==> config.mk <==
export PLATFORM = asap7
export DESIGN_NAME = entry_sequencer
export DESIGN_NICKNAME = d
export VERILOG_FILES = /design/src/rtl/entry_sequencer.sv
export SDC_FILE = /design/constraint.sdc
export NUM_CORES = 1
export LEC_CHECK = 0
export ABC_AREA = 1
export BUFFER_PORTS_ARGS = -buffer_cell BUFx2_ASAP7_75t_R
export CAP_MARGIN = 30
export CELL_PAD_IN_SITES_DETAIL_PLACEMENT = 1
export CELL_PAD_IN_SITES_GLOBAL_PLACEMENT = 2
export CORE_UTILIZATION = 38
export CORNER = WC
export CTS_BUF_LIST = BUFx8_ASAP7_75t_R
export CTS_CLUSTER_SIZE = 10
export DETAILED_ROUTE_END_ITERATION = 8
export GPL_ROUTABILITY_DRIVEN = 1
export PLACE_DENSITY = 0.95
export REMOVE_ABC_BUFFERS = 1
export SLEW_MARGIN = 20
export SYNTH_ARGS = -nofsm -noshare
export SYNTH_HDL_FRONTEND = slang
export SYNTH_SLANG_ARGS = --single-unit
==> constraint.sdc <==
# times in ps, capacitances in fF
create_clock -name clk -period 500 [get_ports clk]
set_clock_uncertainty 15 [all_clocks]
set_input_delay 150 -clock clk [delete_from_list [all_inputs] [get_ports clk]]
set_output_delay 150 -clock clk [all_outputs]
set_load 1 [all_outputs]
==> src/rtl/entry_sequencer.sv <==
// Button-driven sample entry: a count is keyed in first, then each btnc press
// emits one switch sample over a valid/ready handshake to the downstream calculator.
module entry_sequencer #(
  parameter int MAX_N = 12,
  parameter int W     = 8
) (
  input  logic         clk,
  input  logic         reset_n,
  input  logic         btnc,
  input  logic         btnu,
  input  logic [W-1:0] sw,
  output logic         smp_valid,
  output logic [W-1:0] smp_data,
  output logic         smp_first,
  output logic         smp_last,
  input  logic         smp_ready,
  output logic [W-1:0] set_n,
  output logic         abort,
  output logic [7:0]   led
);

  typedef enum logic [1:0] {S_IDLE, S_COLLECT, S_SEND, S_DONE} state_t;

  localparam logic [W-1:0] MaxCount = W'(MAX_N);

  state_t       state_q;
  logic         btnc_prev_q, btnu_prev_q;
  logic         smp_valid_q, smp_first_q, smp_last_q;
  logic [W-1:0] smp_data_q, set_n_q, remaining_q;
  logic         err_q, ovr_q, done_q, abort_q;

  logic press_c, press_u, handshake, count_ok, busy;

  // Previous-sample registers reset to 1 so a button held through reset is not a press.
  assign press_c   = btnc & ~btnc_prev_q;
  assign press_u   = btnu & ~btnu_prev_q;
  assign handshake = smp_valid_q & smp_ready;
  assign count_ok  = (sw != '0) && (sw <= MaxCount);
  assign busy      = (state_q == S_COLLECT) || (state_q == S_SEND);

  always_ff @(posedge clk or negedge reset_n) begin
    if (!reset_n) begin
      state_q     <= S_IDLE;
      btnc_prev_q <= 1'b1;
      btnu_prev_q <= 1'b1;
      smp_valid_q <= 1'b0;
      smp_data_q  <= '0;
      smp_first_q <= 1'b0;
      smp_last_q  <= 1'b0;
      set_n_q     <= '0;
      remaining_q <= '0;
      err_q       <= 1'b0;
      ovr_q       <= 1'b0;
      done_q      <= 1'b0;
      abort_q     <= 1'b0;
    end else begin
      btnc_prev_q <= btnc;
      btnu_prev_q <= btnu;
      abort_q     <= 1'b0;
      if (press_u) begin
        // Abort wins over any coincident press or handshake.
        state_q     <= S_IDLE;
        smp_valid_q <= 1'b0;
        remaining_q <= '0;
        done_q      <= 1'b0;
        abort_q     <= 1'b1;
      end else begin
        unique case (state_q)
          S_IDLE, S_DONE: begin
            if (press_c) begin
              if (count_ok) begin
                set_n_q     <= sw;
                remaining_q <= sw;
                err_q       <= 1'b0;
                done_q      <= 1'b0;
                ovr_q       <= 1'b0;
                state_q     <= S_COLLECT;
              end else begin
                err_q <= 1'b1;
              end
            end
          end
          S_COLLECT: begin
            if (press_c) begin
              smp_valid_q <= 1'b1;
              smp_data_q  <= sw;
              smp_first_q <= (remaining_q == set_n_q);
              smp_last_q  <= (remaining_q == W'(1));
              state_q     <= S_SEND;
            end
          end
          S_SEND: begin
            if (press_c) ovr_q <= 1'b1;
            if (handshake) begin
              smp_valid_q <= 1'b0;
              remaining_q <= remaining_q - W'(1);
              if (smp_last_q) begin
                state_q <= S_DONE;
                done_q  <= 1'b1;
              end else begin
                state_q <= S_COLLECT;
              end
            end
          end
          default: state_q <= S_IDLE;
        endcase
      end
    end
  end

  assign smp_valid = smp_valid_q;
  assign smp_data  = smp_data_q;
  assign smp_first = smp_first_q;
  assign smp_last  = smp_last_q;
  assign set_n     = set_n_q;
  assign abort     = abort_q;
  assign led       = {err_q, ovr_q, done_q, busy, remaining_q[3:0]};

endmodule

Word-level counts from Yosys, hierarchy flattened

Cells that the tools add are included.

Bits of input ports: 13
Register bits: 35
Output and inout port bits: 28

$lt $le $gt $ge: 1
Reduce and logical (&&, ||, !) cells: 16
Add/subtract/negate cells: 1
Equality and inequality tests: 13
Multiplexer cells: 25
Bitwise gates (word level): 6

Operators with widths:

| kind                                                                  | number |
|---|---|
| 8-bit two-way mux                                                     | 4 |
| 8-bit case mux with 2 select lines                                    | 1 |
| 3-bit != test, second input constant                                  | 5 |
| 2-bit two-way mux                                                     | 6 |
| 4-bit AND reduction                                                   | 3 |
| 1-bit two-way mux                                                     | 10 |
| 5-bit AND reduction                                                   | 2 |
| 3-bit AND reduction                                                   | 3 |
| 8-bit by 1-bit equality test with 1-bit output, second input constant | 1 |
| 8-bit equality test                                                   | 1 |
| 8-bit by 4-bit <= comparator with 1-bit output, second input constant | 1 |
| 8-bit nonzero test                                                    | 1 |
| 8-bit by 1-bit subtractor with 8-bit output, second input constant    | 1 |
| 2-bit != test, second input constant                                  | 3 |
| 1-bit case mux with 2 select lines                                    | 3 |
| 2-bit case mux with 3 select lines                                    | 1 |
| 3-bit nonzero test                                                    | 2 |
| 2-bit equality test, second input constant                            | 2 |
| 1-bit bitwise AND                                                     | 3 |
| 1-bit NOT                                                             | 3 |
| 2-bit by 1-bit equality test with 1-bit output, second input constant | 1 |
| 2-bit logical NOT                                                     | 1 |
| 2-bit nonzero test                                                    | 1 |
| 2-bit OR reduction                                                    | 1 |
| other kinds (2)                                                       | 2 |

Longest topological paths before layout

Word-level depth: 6
Mapped depth: 9
Mapped depth without buffers: 8

Worst setup path after synthesis

No wires, ideal clock.

Path kind: input to register
Start: input port btnu
End: register remaining_q[4]
Setup slack: 60.0 ps
Data arrival time: 386.4 ps
Library setup time: 38.6 ps
Cell stages on the path: 8
Cells stage by stage: AND2x6 -> AOI21x1 -> BUFx6f -> NAND2x2 -> OAI21x1 -> BUFx6f -> OAI21x1 -> OAI21x1

Cells in the longest elaborated chain, start to end: 3
Elaborated cells between the ends (all ways): 7
Classes of those cells: 3 x eq/ne; 1 x mux; 1 x bitwise; 2 x reduce/logical

Ends and longest elaborated chain:

| item                                                                 | RTL line | RTL |
|---|---|---|
| start: declaration                                                   | 10       | `input logic btnu,` |
| 1-bit bitwise AND *                                                  | 36       | `assign press_u = btnu & ~btnu_prev_q;` |
| 3-bit != test (no source line) or 3-bit nonzero test (tied branches) | --       |  |
| 4-bit AND reduction (no source line)                                 | --       |  |
| end signal: assignment                                               | 73       | `remaining_q <= sw;` |
| end signal: assignment                                               | 96       | `remaining_q <= remaining_q - W'(1);` |
| end: declaration                                                     | 29       | `logic [W-1:0] smp_data_q, set_n_q, remaining_q;` |

Mark *: on every way between the ends. The rest lies on a longest branch, timed or not.
A chain may end at the register's enable or synchronous reset.

Worst setup path in the final report

Start: register state_q[0]
End: output port led[4]

Cells in the longest elaborated chain, start to end: 2
Elaborated cells between the ends (all ways): 3
Classes of those cells: 2 x eq/ne; 1 x reduce/logical

Ends and longest elaborated chain:

| item                                                                                  | RTL line | RTL |
|---|---|---|
| start: declaration                                                                    | 26       | `state_t state_q;` |
| start signal: assignment                                                              | 43       | `state_q <= S_IDLE;` |
| start signal: assignment                                                              | 62       | `state_q <= S_IDLE;` |
| start signal: assignment                                                              | 77       | `state_q <= S_COLLECT;` |
| 2-bit by 1-bit equality test with 1-bit output or 2-bit equality test (tied branches) | 39       | `assign busy = (state_q == S_COLLECT) \|\| (state_q == S_SEND);` |
| 1-bit logical OR *                                                                    | 39       |  |
| end: declaration                                                                      | 19       | `output logic [7:0] led` |

Marks and branches as above.

==> results_dict.tcl <==
set metrics [dict create \
    status "completed" \
    wire_per_inst_microns 1.64 \
    setup_tns_ps 0 \
    slew-limit-headroom_pct 49.6 \
    cts_hold_buf 0 \
    hpwl_microns 492 \
    cts_tree "done" \
    instances_no_fill 366 \
    gr-total-overflow 0 \
    cp.arrival_ps 299 \
    final_max_slew_viol_count 0 \
    clk_path_buf_depth 2 \
    grt.total_usage_pct 6.44 \
    min_period_over_period_pct 92.8 \
    initial_core_util_pct 38.8 \
    drt_iter0_drc 19 \
    crit_path_end_kind "output pin" \
    routabilityCongestion 0.543 \
    peakVddDrop_mv 2.07 \
    hold_slack_ps 68.5 \
    synth-seq-area-share_pct 42.9 \
    die_w_microns 11.0 \
    fin_crit_ps 464 \
    synth_top_area_share_pct 42.9 \
    dp.cells 358 \
    htree_levels 2 \
    coreArea_sq_um 79.9 \
    grt_setup_unrepaired "false" \
    grt_max_degree 24 \
    cap_viol_max_count 0 \
    die_height_microns 11.0 \
    synthFlopType "DFFASRHQNx1" \
    setup_ws_ps 36.0 \
    async_reset_ff_share_pct 100 \
    hold_viol 0 \
    yosysWarnings 1 \
    yosys.area.top_type "DFFASRHQNx1" \
    yosys-top-cells-count "DFFASRHQNx1, INVx1, OAI21x1, AO21x1, AND3x1" \
    clk_latency_ps 67 \
    cts.sinks 35 \
    n_antenna_cell 0 \
    ant_nets 0 \
    synth_area_leaders "DFFASRHQNx1, OAI21x1, XOR2x2" \
    ys_types 28 \
    grt_pass1_wl_microns 1000 \
    final_core_util_pct 47.1 \
    post-cts-setup-buffers 0 \
    critPathRequiredTime_ps 335 \
    area_growth_pct 21.6 \
    synth-seq-cells 35 \
    grt_pass1_vias 2131 \
    wirelength_microns 602 \
    num_vias 2069 \
    crit_type "reg -> out" \
    die-area_sq_um 122 \
    power_density_nw_per_um2 8620 \
    holdCritPathClass "reg -> reg" \
    post-place-ws_ps 20.7 \
    clk_pin_slew_ps 21 \
    critPathMaxFanout 3 \
    synthesis.area_sq_um 31.0 \
    nets 312 \
    worstMarginPinSlew_ps 161 \
    synth_cells 225 \
    drive_above_1_share_pct 31.3 \
    port_buffers 40 \
    start_kind "flop" \
    drtPass1Iterations 2 \
    cts_root_buf "BUFx8" \
    rows 33 \
    cts-buffers-inserted 5 \
    avgSynthCellArea_sq_um 0.138 \
    setup_viol 0 \
    clock.fmax_mhz 2160 \
    avgViaCountPerCell 5.65 \
    io_pins 41 \
    p_leak_nw 363 \
    drc_errors 0 \
    cts_resized 0 \
]
-- layout by cell type, fill, tap and decap left out, drive strengths merged --
cell type and n:
AO21 18, NOR3 2, OR2 1, AOI21 5
AND2 14, XNOR2 1, OR4 2, XOR2 12
BUF 53, AND4 1, OR3 2, OA21 1
INV 45, NAND2 14, DFFASRHQN 35, NOR2 14
TIEHI 35, AND3 14, NAND3 1, OAI21 24
AOI22 6
-- critical path: stages, from the launching register on --
cell and delay (ps):
DFFASRHQNx1 105, INVx2 28, NAND2x1 45, NAND2x1 21
BUFx2 33
-- final timing paths --
path	from	endpoint	slack, ps	cells past startpoint
max	state_q[0]	led[4]	36	4
max reg2reg	state_q[0]	remaining_q[3]	92	7
min	done_q	done_q	69	1
min in group asynchronous	reset_n	smp_last	94	1
max in group asynchronous	reset_n	smp_first	261	2
min reg2reg	done_q	done_q	69	1
-- report_power, final --
group | leakage [nW] | switching (W) | internal (W)
Clock | 17.9 | 0.0000222 | 0.0000275
Combinational | 269 | 0.0000911 | 0.0000799
Sequential | 75.8 | 0.0000176 | 0.0000857
Total | 363 | 0.000131 | 0.000193
-- per-layer routing --
layer  vias to the layer above  wire length, microns  global-route usage, %
M1                         814                     -                      -
M2                        1137                   225                   13.5
M3                          88                   306                   13.4
M4                          30                    45                   2.17
M5                           0                    24                   2.25
M6                           0                     0                      0
M7                           -                     0                      0
-- kinds of logic after synthesis --
kind of cell / Yosys count / share of synthesized area, %
DFF: 35 / 42.9
other: 1 / 0.141
buffers and inverters: 57 / 10.8
xor gates and xnor gates: 13 / 6.74
and+or+nand+nor: 65 / 20.3
AOI/OAI and AO/OA: 54 / 19.2
-- flip-flops by register name (all words and copies together) (netlist names) --
name         cells
remaining_q      8
set_n            8
smp_data         8
state_q          2
abort            1
btnc_prev_q      1
btnu_prev_q      1
done_q           1
err_q            1
ovr_q            1
smp_first        1
smp_last         1
smp_valid        1
-- stage by stage --
step,power (W),instance area [sq um]
2_1_floorplan,0.000234,31.1
3_3_place_gp,0.000275,36.6
3_5_place_dp,0.000277,36.6
4_1_cts,0.000327,37.6
5_1_grt,0.000339,37.6
6_report,0.000325,37.6
-- cell type report --
class,instances,area (sq um)
tie,35,1.53
inverter,42,2.01
tap,66,1.92
clock inverter,3,0.146
sequential,35,13.3
multi-input combinational,132,14.3
fill,562,42.2
clock buffer,5,0.875
timing repair buffer,48,3.60
Note: power is estimated with default switching activity, not from simulation.
